===== src/rtl/pcm_to_i2s.sv =====
// I2S transmitter: stereo PCM pairs in over valid/ready, SCK/WS/SD out.
// Standard I2S framing with one delay bit after each WS edge; WS=0 is left.
module pcm_to_i2s #(
    parameter int NUMBER_OF_BITS = 8,
    parameter int SLOT_BITS      = 16,
    parameter int SCK_DIV        = 2
) (
    input  logic                      clk,
    input  logic                      rst_n,
    input  logic                      enable,
    input  logic [NUMBER_OF_BITS-1:0] left_in,
    input  logic [NUMBER_OF_BITS-1:0] right_in,
    input  logic                      sample_valid,
    output logic                      sample_ready,
    output logic                      sck,
    output logic                      ws,
    output logic                      sd,
    output logic                      underrun
);

    localparam int NB  = NUMBER_OF_BITS;
    localparam int BCW = $clog2(SLOT_BITS);
    localparam int DW  = $clog2(SCK_DIV) + 1;

    localparam logic [DW-1:0]  DIV_LAST = DW'(SCK_DIV - 1);
    localparam logic [BCW-1:0] BC_LAST  = BCW'(SLOT_BITS - 1);
    localparam logic [BCW-1:0] BC_DATA  = BCW'(NUMBER_OF_BITS);

    typedef enum logic {
        IDLE = 1'b0,
        RUN  = 1'b1
    } state_t;

    state_t state;
    state_t state_nxt;

    logic [DW-1:0]  div;
    logic [BCW-1:0] bc;
    logic [BCW-1:0] bc_nxt;
    logic           ws_nxt;
    logic           started;
    logic [NB-1:0]  l_sh;
    logic [NB-1:0]  r_sh;
    logic [NB-1:0]  sh_l;
    logic [NB-1:0]  sh_r;
    logic           full;

    logic run_tick;
    logic fall_evt;
    logic bc_wrap;
    logic slot_start;
    logic data_bit;

    assign sample_ready = ~full;

    always_ff @(posedge clk or negedge rst_n) begin
        if (!rst_n) begin
            state <= IDLE;
        end else begin
            state <= state_nxt;
        end
    end

    always_comb begin
        state_nxt = state;
        unique case (state)
            IDLE:    if (enable)  state_nxt = RUN;
            RUN:     if (!enable) state_nxt = IDLE;
            default: state_nxt = IDLE;
        endcase
    end

    // The first fall after entering RUN always opens a left slot at bc=0.
    always_comb begin
        run_tick   = (state == RUN) && enable;
        fall_evt   = run_tick && (div == DIV_LAST) && sck;
        bc_wrap    = (bc == BC_LAST);
        slot_start = fall_evt && (!started || (bc_wrap && ws));
        bc_nxt     = bc + BCW'(1);
        ws_nxt     = ws;
        if (!started) begin
            bc_nxt = '0;
            ws_nxt = 1'b0;
        end else if (bc_wrap) begin
            bc_nxt = '0;
            ws_nxt = ~ws;
        end
        data_bit = (bc_nxt != '0) && (bc_nxt <= BC_DATA);
    end

    always_ff @(posedge clk or negedge rst_n) begin
        if (!rst_n) begin
            sck     <= 1'b0;
            ws      <= 1'b1;
            sd      <= 1'b0;
            div     <= '0;
            bc      <= '0;
            started <= 1'b0;
            l_sh    <= '0;
            r_sh    <= '0;
        end else if (!run_tick) begin
            sck     <= 1'b0;
            ws      <= 1'b1;
            sd      <= 1'b0;
            div     <= '0;
            bc      <= '0;
            started <= 1'b0;
            l_sh    <= '0;
            r_sh    <= '0;
        end else begin
            if (div == DIV_LAST) begin
                div <= '0;
                sck <= ~sck;
            end else begin
                div <= div + DW'(1);
            end
            if (fall_evt) begin
                bc      <= bc_nxt;
                ws      <= ws_nxt;
                started <= 1'b1;
                sd      <= 1'b0;
                if (slot_start) begin
                    l_sh <= full ? sh_l : '0;
                    r_sh <= full ? sh_r : '0;
                end else if (data_bit && !ws_nxt) begin
                    sd   <= l_sh[NB-1];
                    l_sh <= l_sh << 1;
                end else if (data_bit) begin
                    sd   <= r_sh[NB-1];
                    r_sh <= r_sh << 1;
                end
            end
        end
    end

    // An underrun transfer may coincide with an accept; the new pair waits a frame.
    always_ff @(posedge clk or negedge rst_n) begin
        if (!rst_n) begin
            full     <= 1'b0;
            sh_l     <= '0;
            sh_r     <= '0;
            underrun <= 1'b0;
        end else begin
            underrun <= slot_start && !full;
            if (sample_valid && !full) begin
                full <= 1'b1;
                sh_l <= left_in;
                sh_r <= right_in;
            end else if (slot_start) begin
                full <= 1'b0;
            end
        end
    end

endmodule

===== config.mk =====
export PLATFORM = ihp-sg13g2
export DESIGN_NAME = pcm_to_i2s
export DESIGN_NICKNAME = d
export VERILOG_FILES = /design/src/rtl/pcm_to_i2s.sv
export SDC_FILE = /design/constraint.sdc
export NUM_CORES = 1
export LEC_CHECK = 0
export ABC_AREA = 1
export BUFFER_PORTS_ARGS = -buffer_cell sg13g2_buf_4
export CELL_PAD_IN_SITES_DETAIL_PLACEMENT = 1
export CELL_PAD_IN_SITES_GLOBAL_PLACEMENT = 1
export CORE_UTILIZATION = 40
export DETAILED_ROUTE_END_ITERATION = 8
export GPL_ROUTABILITY_DRIVEN = 0
export GPL_TIMING_DRIVEN = 0
export PLACE_DENSITY_LB_ADDON = 0.1
export SLEW_MARGIN = 40
export SYNTH_ARGS = -nofsm -noshare
export SYNTH_HDL_FRONTEND = slang
export SYNTH_SLANG_ARGS = --single-unit

===== constraint.sdc =====
create_clock -name clk -period 1.11 [get_ports clk]
set_input_delay 0.0555 -clock clk [delete_from_list [all_inputs] [get_ports clk]]
set_output_delay 0.0555 -clock clk [all_outputs]
set_load 0.05 [all_outputs]

# Word level (Yosys, flattened, before mapping)

Index checks and enable logic that the tools add are counted.

Add/subtract/negate cells: 2
Magnitude comparators: 1
Eq/ne operators: 7
Mux-type cells: 33
Bitwise operators: 3
Reduce and logical (&&, ||, !) cells: 17

Operators with widths:

| kind                                                                    | number |
|---|---|
| 8-bit 2-to-1 mux                                                        | 11 |
| 1-bit 2-to-1 mux                                                        | 16 |
| 4-bit 2-to-1 mux                                                        | 4 |
| 1-bit logical AND                                                       | 9 |
| 3-bit by 1-bit inequality test with 1-bit output, second input constant | 2 |
| 4-bit by 1-bit adder with 4-bit output, second input constant           | 1 |
| 4-bit equality test, second input constant                              | 1 |
| 4-bit less-or-equal comparator, second input constant                   | 1 |
| 2-bit 2-to-1 mux                                                        | 2 |
| 2-bit by 1-bit inequality test with 1-bit output, second input constant | 2 |
| 4-bit nonzero test                                                      | 1 |
| 1-bit zero test                                                         | 3 |
| 3-bit inequality test, second input constant                            | 1 |
| 1-bit NOT                                                               | 3 |
| 3-bit AND reduction                                                     | 1 |
| 2-bit by 1-bit adder with 2-bit output, second input constant           | 1 |
| 2-bit by 1-bit equality test with 1-bit output, second input constant   | 1 |
| 2-bit AND reduction                                                     | 1 |
| 2-bit nonzero test                                                      | 1 |
| 1-bit logical OR                                                        | 1 |

Bits in registers: 45
Output and inout bits: 5
Word-level logic and storage cells: 76

# Logic depth before layout (Yosys ltp)

Gate-level depths: netlist of the first run.

Depth after elaboration: 10
Mapped depth: 11

# Worst setup path after synthesis of the first run

OpenSTA, ideal clock, no wires.

Path kind: register to register
From: reg sck
To: reg l_sh[3]
Data arrival time: 1090 ps
Path slack: -99 ps
Cell stages (with the launch flop): 10
Path buffers: 2
Period minus slack after synthesis: 1209 ps
Path through: dfrbpq_1 > nand3_1 > nor2_2 > nand2_2 > buf_4 > buf_4 > nand3_1 > nand2_1 > nand2_1 > nand2_1

Word-level cells in the longest chain between the ends: 5
Elaborated cells on any way between the ends: 8

RTL lines:

| item                     | line | RTL |
|---|---|---|
| start: declaration       | 15   | `output logic sck,` |
| start signal: assignment | 113  | `sck <= ~sck;` |
| 1-bit logical AND *      | 76   | `fall_evt = run_tick && (div == DIV_LAST) && sck;` |
| 1-bit logical AND        | 78   | `slot_start = fall_evt && (!started \|\| (bc_wrap && ws));` |
| 8-bit 2-to-1 mux         | 122  | `if (slot_start) begin` |
| 8-bit 2-to-1 mux         | 117  | `if (fall_evt) begin` |
| 8-bit 2-to-1 mux         | 101  | `end else if (!run_tick) begin` |
| end signal: assignment   | 123  | `l_sh <= full ? sh_l : '0;` |
| end signal: assignment   | 127  | `l_sh <= l_sh << 1;` |
| end: declaration         | 42   | `logic [NB-1:0] l_sh;` |

Every way passes the cells marked *; elsewhere a longest branch is shown, timed or not. The select of a mux whose other input is x is not followed.
A chain may end at the register's enable or synchronous reset.

# Final worst setup path of the first run

From: reg bc[1]
To: reg r_sh[6]

Word-level cells in the longest chain between the ends: 8
Elaborated cells on any way between the ends: 20

RTL lines:

| item                                                                                 | line   | RTL |
|---|---|---|
| start: declaration                                                                   | 38     | `logic [BCW-1:0] bc;` |
| start signal: assignment                                                             | 118    | `bc <= bc_nxt;` |
| 4-bit by 1-bit adder with 4-bit output / 4-bit equality test (equally long branches) | 79, 77 |  |
| 4-bit 2-to-1 mux                                                                     | 84     | `end else if (bc_wrap) begin` |
| 4-bit 2-to-1 mux                                                                     | 81     | `if (!started) begin` |
| 4-bit less-or-equal comparator / 4-bit nonzero test (equally long branches)          | 88     | `data_bit = (bc_nxt != '0) && (bc_nxt <= BC_DATA);` |
| 1-bit logical AND                                                                    | 88     |  |
| 1-bit logical AND                                                                    | 125    | `end else if (data_bit && !ws_nxt) begin` |
| 3-bit inequality test (no source line)                                               | -      |  |
| 3-bit AND reduction (no source line)                                                 | -      |  |
| end signal: assignment                                                               | 124    | `r_sh <= full ? sh_r : '0;` |
| end signal: assignment                                                               | 130    | `r_sh <= r_sh << 1;` |
| end: declaration                                                                     | 43     | `logic [NB-1:0] r_sh;` |

Parallel ways exist; a longest one is shown, timed or not. The select of a mux whose other input is x is not followed.

==> results of run 1 <==
==> metal layers <==
metal	vias up	global-route usage	routed length, microns
Metal3	16	0.100	3460
Metal2	791	0.148	4340
Metal1	946	-	-
Metal5	-	0	0
Metal4	0	0	60
==> critical path: stages (launching register included) <==
cell	delay (ps)
dfrbpq_2	200
nand2_2	60
nor2b_2	70
nand3_1	130
nand2_2	70
nand2_2	70
buf_8	100
buf_8	70
nand3_1	50
nand2_2	70
buf_8	100
nand2_2	40
nand2_2	40
==> kinds of logic (layout without fill, tap and decap cells) <==
| family | Yosys count | count (layout) | share of synthesized area |
|---|---|---|---|
| simple gates | 127 | 127 | 0.277 |
| flops | 45 | 45 | 0.580 |
| buf+inv | 22 | 109 | 0.0401 |
| mux | 16 | 16 | 0.0764 |
| compound gates | 11 | 11 | 0.0263 |
==> flip-flops by register name, indices dropped and copies added (netlist names) <==
signal	flops
sck	1
l_sh	8
sh_l	8
started	1
full	1
bc	4
ws	1
sh_r	8
r_sh	8
sd	1
state	1
underrun	1
div	2
==> cell usage in the layout, fill, tap and decap left out, drive strengths merged <==
cell	n
buf	88
nand2	72
dfrbpq	45
nand3	21
inv	18
mux2	16
nand4	15
nor2	11
nor2b	7
o21ai	6
a21oi	5
dlygate4sd3	3
nor3	1
==> synthesized netlist by cell type (all sizes together) <==
| master | n |
|---|---|
| nor2b | 7 |
| a21oi | 5 |
| nor3 | 1 |
| o21ai | 6 |
| buf | 7 |
| inv | 15 |
| dfrbpq | 45 |
| nand4 | 15 |
| nor2 | 11 |
| mux2 | 16 |
| nand2 | 72 |
| nand3 | 21 |
==> per-stage QoR <==
step	setup WS [ps]	total power, mW	TNS (ps)
3_5_place_dp	-515	2.44	-8390
2_1_floorplan	0.403	2.35	0
5_1_grt	-140	3.24	-2180
6_report	-65.7	3.14	-839
3_3_place_gp	-172	2.43	-2750
4_1_cts	-28.8	3.12	-180
==> area by class of cell <==
| type | instances | share of cell area |
|---|---|---|
| flip-flops and latches | 45 | 0.430 |
| plain buffers | 6 | 0.0226 |
| inverters | 15 | 0.0169 |
| multi-input cells | 154 | 0.303 |
| clock inverters | 3 | 0.00318 |
| repair buffers | 76 | 0.198 |
| clock buffers | 9 | 0.0254 |
==> power by group through the flow <==
stage / sequential, mW / combinational, mW / clock (mW)
floorplan: 2.29 / 0.0554 / 0
global placement: 2.30 / 0.130 / 0
detailed placement: 2.30 / 0.141 / 0
CTS: 2.27 / 0.162 / 0.689
global route: 2.27 / 0.210 / 0.754
finish: 2.27 / 0.193 / 0.677
==> what timing repair did <==
action | CTS | global route
hold endpoints to repair | 1 | 2
pin swaps | 17 | 24
gates resized for setup | 43 | 28
hold buffers | 1 | 2
setup endpoints to repair | 28 | 23
setup buffers | 21 | 12
==> path summary, 6_finish.rpt <==
check / start / endpoint / slack (ps) / depth (start not counted)
worst max-delay path: bc[1]$_DFFE_PN0P_ / r_sh[6]$_DFFE_PN0P_ / -70 / 12
worst min-delay path: sample_valid / full$_DFFE_PN0P_ / 8 / 3
worst max register to register: bc[1]$_DFFE_PN0P_ / r_sh[6]$_DFFE_PN0P_ / -70 / 12
worst min register to register: div[0]$_DFF_PN0_ / div[1]$_DFF_PN0_ / 280 / 1
max in group asynchronous: rst_n / bc[3]$_DFFE_PN0P_ / 670 / 3
min in group asynchronous: rst_n / underrun$_DFF_PN0_ / 130 / 2
==> results.cfg, run 1 <==
[pwr]
power.switching_mw = 0.476
leakage_nw = 257
ir_drop_mv = 10.9
p_int_mw = 2.66
pwr-share-comb = 0.061
power_frac_seq = 0.723
clkPwrFrac = 0.216
swShare = 0.152
power_per_cell_area_mw_per_mm2 = 611

[timing]
clock_skew_ps = 6.43
relSlewSlack = 0.903
worst_pin_slew_ps = 244
setup_slack_ps = -65.7
timing.final.hold_violations = 0
period_share = 1.06
hold_slack_ps = 7.61
min_period_ps = 1180
drv_fanout = 0
max_freq_mhz = 851
rsz0062_at_grt = yes
drv_slew = 0
setup_viol = 16

[drt]
viasPerCell = 5.69
drtAntennaViolNets = 0
first_pass_iters = 4
drtIter0Drc = 68
totalWireLength_mm = 7.85
drt-wirelength-per-cell_microns = 25.5
routed-via-count = 1753
drc = 0

[placement]
dp_cells = 261
post-dp-hpwl_mm = 5.19
port_buffers = 24
place_area_sq_mm = 0.00427

[setup_path]
critical_path_class = reg2reg
cp_data_required_time_ps = 1230
cp-start-kind = flop
arrival_ps = 1290
cp-end-kind = flop
crit_fanout = 8

[cts]
root_buffer = buf_4
clk_latency_ps = 230
clock_sinks = 45
cts.clk_slew.worst_paths_ps = 50
cts_buffer_depth = 2
htreeDepth = 3
cts_tree = built
numCtsBuffers = 9

[run]
maxCapViolCount = 0

[yosys]
yosys.area.top_type_share = 0.580
syn_area_sq_mm = 0.00380
syn_nets = 241
ys_seq_area_frac = 0.580
ys_ff_latch = 45
synth_warnings = 1
yosys.area.top_type = dfrbpq_1
yosys-top-cells-area = dfrbpq_1, nand2_1, mux2_1
syn_area_per_cell_sq_um = 17.2
synth_cells = 221
ys_types = 18

[final_layout]
multiInputGateArea_sq_mm = 0.00156
nFillCells = 593
instances_no_fill = 308
drive_gt1_frac = 0.338
regArea_sq_mm = 0.00221
final_util = 0.561
area_delta_synth_final_pct = 35.3
final_nets = 327
postLayoutCellArea_sq_mm = 0.00514
num_antenna_cells = 0

[floorplan]
row_count = 25
die_h_microns = 132
start_util = 0.415
die_w_microns = 132
dieArea_sq_mm = 0.0176
taps = 0
core_sq_mm = 0.00916
ioPinCount = 25

[outcome]
outcome = finished, violations left
violations = setup timing

[global_route]
antenna_found_initial = 0
grt_pass1_wl_mm = 11.9
grt_pass1_vias = 1896
grt_max_degree = 9
grt_use_total = 0.0606
grt_overflow = 0

[min_path]
hp-class = in2reg
(Power assumes the default switching activity.)
==> run 2, diff against run 1 <==
CTS_BUF_LIST = sg13g2_buf_8   (was not set)
==> run 2 against run 1 <==
  * The run now ends clean
  * Critical path depth down 1
  * Wire length down 3.3%
  * Utilization down 0.79 points
  * Count of clock-buffer cells in the layout unchanged
  * Die area unchanged
  * Power up 11%
  * Sequential share of layout area up 0.58 points
  * Design area down 1.4%
  * Clock power up 51%
  * Via count up 0.23%
  * Sequential power about the same
  * Worst hold slack better by 56 ps
  * Largest power group unchanged
==> results.cfg, run 2 (same netlist as run 1, synthesis figures left out) <==
[outcome]
outcome = completed

[timing]
clock_skew_ps = 3.17
setup_slack_ps = 3.58
drv_fanout = 0
drv_slew = 0
hold_slack_ps = 63.4
worst_pin_slew_ps = 236
relSlewSlack = 0.906
setup_viol = 0
rsz0062_at_grt = yes
max_freq_mhz = 904
timing.final.hold_violations = 0
min_period_ps = 1110
period_share = 0.997

[floorplan]
taps = 0
start_util = 0.415
core_sq_mm = 0.00916
die_w_microns = 132
row_count = 25
die_h_microns = 132
ioPinCount = 25
dieArea_sq_mm = 0.0176

[global_route]
antenna_found_initial = 0
grt_pass1_wl_mm = 11.6
grt_pass1_vias = 1864
grt_max_degree = 9
grt_overflow = 0
grt_use_total = 0.0597

[placement]
pre_cts_ws_ps = -515
post-dp-hpwl_mm = 5.19
port_buffers = 24
dp_cells = 261

[drt]
drc = 0
first_pass_iters = 4
drtAntennaViolNets = 0
totalWireLength_mm = 7.60
drt-wirelength-per-cell_microns = 25.3
routed-via-count = 1757
viasPerCell = 5.86
drtIter0Drc = 81

[cts]
cts_tree = built
cts_buffer_depth = 2
clock_sinks = 45
cts.clk_slew.worst_paths_ps = 30
htreeDepth = 3
clk_latency_ps = 170
numCtsBuffers = 9
root_buffer = buf_8

[setup_path]
path_delay_family = simple AND/OR/NAND/NOR gates
cp-end-kind = flop
crit_chain = nand2_2, nor2b_2, nand3_1, nand2_2, nand2_2, buf_8, nand3_1, nand2_2, buf_2, nand2_2, nand2_2
cp_slowest_cell = dfrbpq_2
arrival_ps = 1160
critPathMaxStageDelay_ps = 190
reg2reg_from = bc[0]$_DFFE_PN0P_
critical_path_class = reg2reg
reg2reg_to = l_sh[0]$_DFFE_PN0P_
critPathBufInv = 2
cp_data_required_time_ps = 1170
crit_fanout = 7
reg2reg_slack_ps = 4
cp_common_cell = nand2_2
cp-start-kind = flop
rr_worst_depth = 11

[min_path]
hold-path-endpoint = full$_DFFE_PN0P_
hold_path_depth = 3
min_from = sample_valid
hp-class = in2reg

[final_layout]
drive_gt1_frac = 0.313
final_common_cell = nand2_1
final_util = 0.553
final_nets = 319
instances_no_fill = 300
num_antenna_cells = 0
area_delta_synth_final_pct = 33.4
mostFrequentLayoutCells = nand2_1, dfrbpq_1, buf_1

[pwr]
power_per_cell_area_mw_per_mm2 = 689
ir_drop_mv = 9.04
leakage_nw = 264

[run]
maxCapViolCount = 0
==> run 2: where the power goes <==
group	internal (mW)	total (mW)	switching, mW
clock network	0.604	1.02	0.420
registers	2.26	2.28	0.0191
logic	0.106	0.192	0.0858
total	2.97	3.49	0.525
==> run 2: cell type report <==
cell class                 instances  area [sq um]
inverter                          15          90.7
fill                             592          4090
multi-input combinational        154          1530
sequential                        45          2210
clock buffer                       9           212
timing repair buffer              70           956
clock inverter                     3          16.3
buffer                             4          47.2
==> run 2: how the worst max path moves through the flow <==
stage	startpoint	to	depth (start not counted)
2_1_floorplan	sck$_DFFE_PN0P_	l_sh[3]$_DFFE_PN0P_	9
3_3_place_gp	div[0]$_DFF_PN0_	l_sh[6]$_DFFE_PN0P_	7
3_5_place_dp	div[0]$_DFF_PN0_	l_sh[0]$_DFFE_PN0P_	10
4_1_cts	div[1]$_DFF_PN0_	l_sh[7]$_DFFE_PN0P_	9
5_1_grt	bc[0]$_DFFE_PN0P_	l_sh[5]$_DFFE_PN0P_	11
6_report	bc[0]$_DFFE_PN0P_	l_sh[0]$_DFFE_PN0P_	11
==> run 2: timing repair <==
action / CTS / global route
gates resized for setup: 33 / 31
setup buffers: 19 / 11
pin swaps: 17 / 25
endpoints found under the setup margin: 28 / 16
hold buffers: 1 / 0
endpoints found under the hold margin: 1 / 0
==> run 2: worst reg2reg max path: cells and delay by family, from the launching register on <==
kind                   cells  stage delay [ps]
AND/OR/NAND/NOR            9              590
buffers and inverters      2              210
flip-flops                 1              190
==> run 2: metrics by stage <==
stage          TNS, ps  power, mW  cell area (sq um)
6_report             0       3.49               5070
5_1_grt           -763       3.61               5070
4_1_cts              0       3.48               4780
3_5_place_dp     -8390       2.44               4270
3_3_place_gp     -2750       2.43               4160
2_1_floorplan        0       2.35               3810
==> run 2: per-layer routing <==
layer   GRT usage  wire length (microns)  vias to the layer above
Metal1          -                      -                      927
Metal2      0.145                   4000                      808
Metal3     0.0993                   3490                       22
Metal4          0                    106                        0
Metal5          0                      0                        -
==> run 3, diff against run 2 <==
CORE_UTILIZATION = 49   (was 40)
GPL_TIMING_DRIVEN = not set   (was 0)
clock period = 1.45 ns   (was 1.11 ns; I/O delays follow)
==> run 3 against run 2 <==
  * Non-clock buffer count shrank 31
  * Sequential cell count is the same
  * Sequential power shrank 23%
  * Critical path type is now in2reg
  * Largest cell class unchanged
==> results.cfg, run 3 (same netlist as run 1, synthesis figures left out) <==
[outcome]
outcome = completed

[timing]
drv_slew = 0
drv_fanout = 0
timing.final.hold_violations = 0
rsz0062_at_grt = no
setup_slack_ps = 111
max_freq_mhz = 747
period_share = 0.924
worst_pin_slew_ps = 241
min_period_ps = 1340
relSlewSlack = 0.904
setup_viol = 0
clock_skew_ps = 3.38
finalSetupTns_ps = 0

[floorplan]
ioPinCount = 25
start_util = 0.523
row_count = 22
die_h_microns = 123
taps = 0
dieArea_sq_mm = 0.0151
core_sq_mm = 0.00726
die_w_microns = 123

[drt]
first_pass_iters = 4
drt-wirelength-per-cell_microns = 24.8
routed-via-count = 1614
drc = 0
viasPerCell = 6.00
totalWireLength_mm = 6.67
drtIter0Drc = 57
drtAntennaViolNets = 0

[pwr]
power_per_cell_area_mw_per_mm2 = 587
power_mw = 2.61
ir_drop_mv = 5.46
leakage_nw = 172

[global_route]
grt_use_total = 0.0631
grt_pass1_wl_mm = 11.1
antenna_found_initial = 0
grt_max_degree = 9
grt_overflow = 0
grt_pass1_vias = 1740

[setup_path]
reg2reg_to = r_sh[6]$_DFFE_PN0P_
crit_fanout = 7
reg2reg_slack_ps = 190
arrival_ps = 1390
cp-end-kind = flop
crit_start = enable
cp-start-kind = primary input
endpoint = r_sh[2]$_DFFE_PN0P_
reg2reg_from = bc[0]$_DFFE_PN0P_
rr_worst_depth = 10
cp_data_required_time_ps = 1500
critical_path_class = in2reg

[final_layout]
final_common_cell = nand2_1
postLayoutCellArea_sq_mm = 0.00446
final_nets = 288
area_delta_synth_final_pct = 17.2
drive_gt1_frac = 0.152
num_antenna_cells = 0
nFillCells = 479
instances_no_fill = 269
mostFrequentLayoutCells = nand2_1, dfrbpq_1, buf_4

[placement]
pre_cts_ws_ps = 206
place_area_sq_mm = 0.00421
dp_cells = 256
port_buffers = 24
post-dp-hpwl_mm = 5.38

[cts]
htreeDepth = 3
clock_sinks = 45
cts_buffer_depth = 2
root_buffer = buf_8
cts.clk_slew.worst_paths_ps = 30
cts_tree = built
numCtsBuffers = 9
clk_latency_ps = 170

[run]
maxCapViolCount = 0

[min_path]
hp-class = in2reg
run 3: worst min-delay path by stage:
stage                       end          from  cells past startpoint  slack [ps]
2_1_floorplan   state$_DFF_PN0_        enable                      0         100
3_3_place_gp    state$_DFF_PN0_        enable                      1         170
3_5_place_dp    state$_DFF_PN0_        enable                      1         170
4_1_cts        full$_DFFE_PN0P_  sample_valid                      3          80
5_1_grt        full$_DFFE_PN0P_  sample_valid                      3          80
6_report       full$_DFFE_PN0P_  sample_valid                      3          80
run 3: repair_timing:
| action | 4_1_cts | 5_1_grt |
|---|---|---|
| hold endpoints to repair | 1 | 0 |
| hold buffers | 1 | 0 |
| setup buffers | 0 | 0 |
| resized for setup | 0 | 0 |
run 3: per-stage QoR:
stage	hold WS [ps]	utilization
after floorplan	105	-
final	83.1	0.613
after CTS	80.7	0.613
after detailed placement	169	0.580
after global placement	168	0.580
after global routing	79.4	0.613
run 3: power by group:
part	switching, mW	internal [mW]
combinational	0.0528	0.0528
sequential	0.0164	1.73
clock	0.301	0.462
total	0.370	2.24
run 3: metal layers:
layer	part of all wire	wire length [microns]	track usage
Metal5	0	0	0
Metal4	0.0078	52	0
Metal3	0.44	2900	0.0981
Metal2	0.56	3710	0.162
run 3: worst max-delay path, cell delays in order:
cell	delay, ps
dlygate4sd3_1	350
buf_4	90
nand2_1	170
nor2_2	170
buf_1	170
nand4_1	190
nand2_1	80
nand2_1	70
nand2_1	40
run 3: layout make-up:
type	instances	area [sq um]	share of cell area
timing repair buffer	43	495	0.111
clock buffer	9	212	0.0476
sequential	45	2200	0.495
clock inverter	3	16.3	0.00366
inverter	15	83.5	0.0187
multi-input combinational	154	1440	0.324
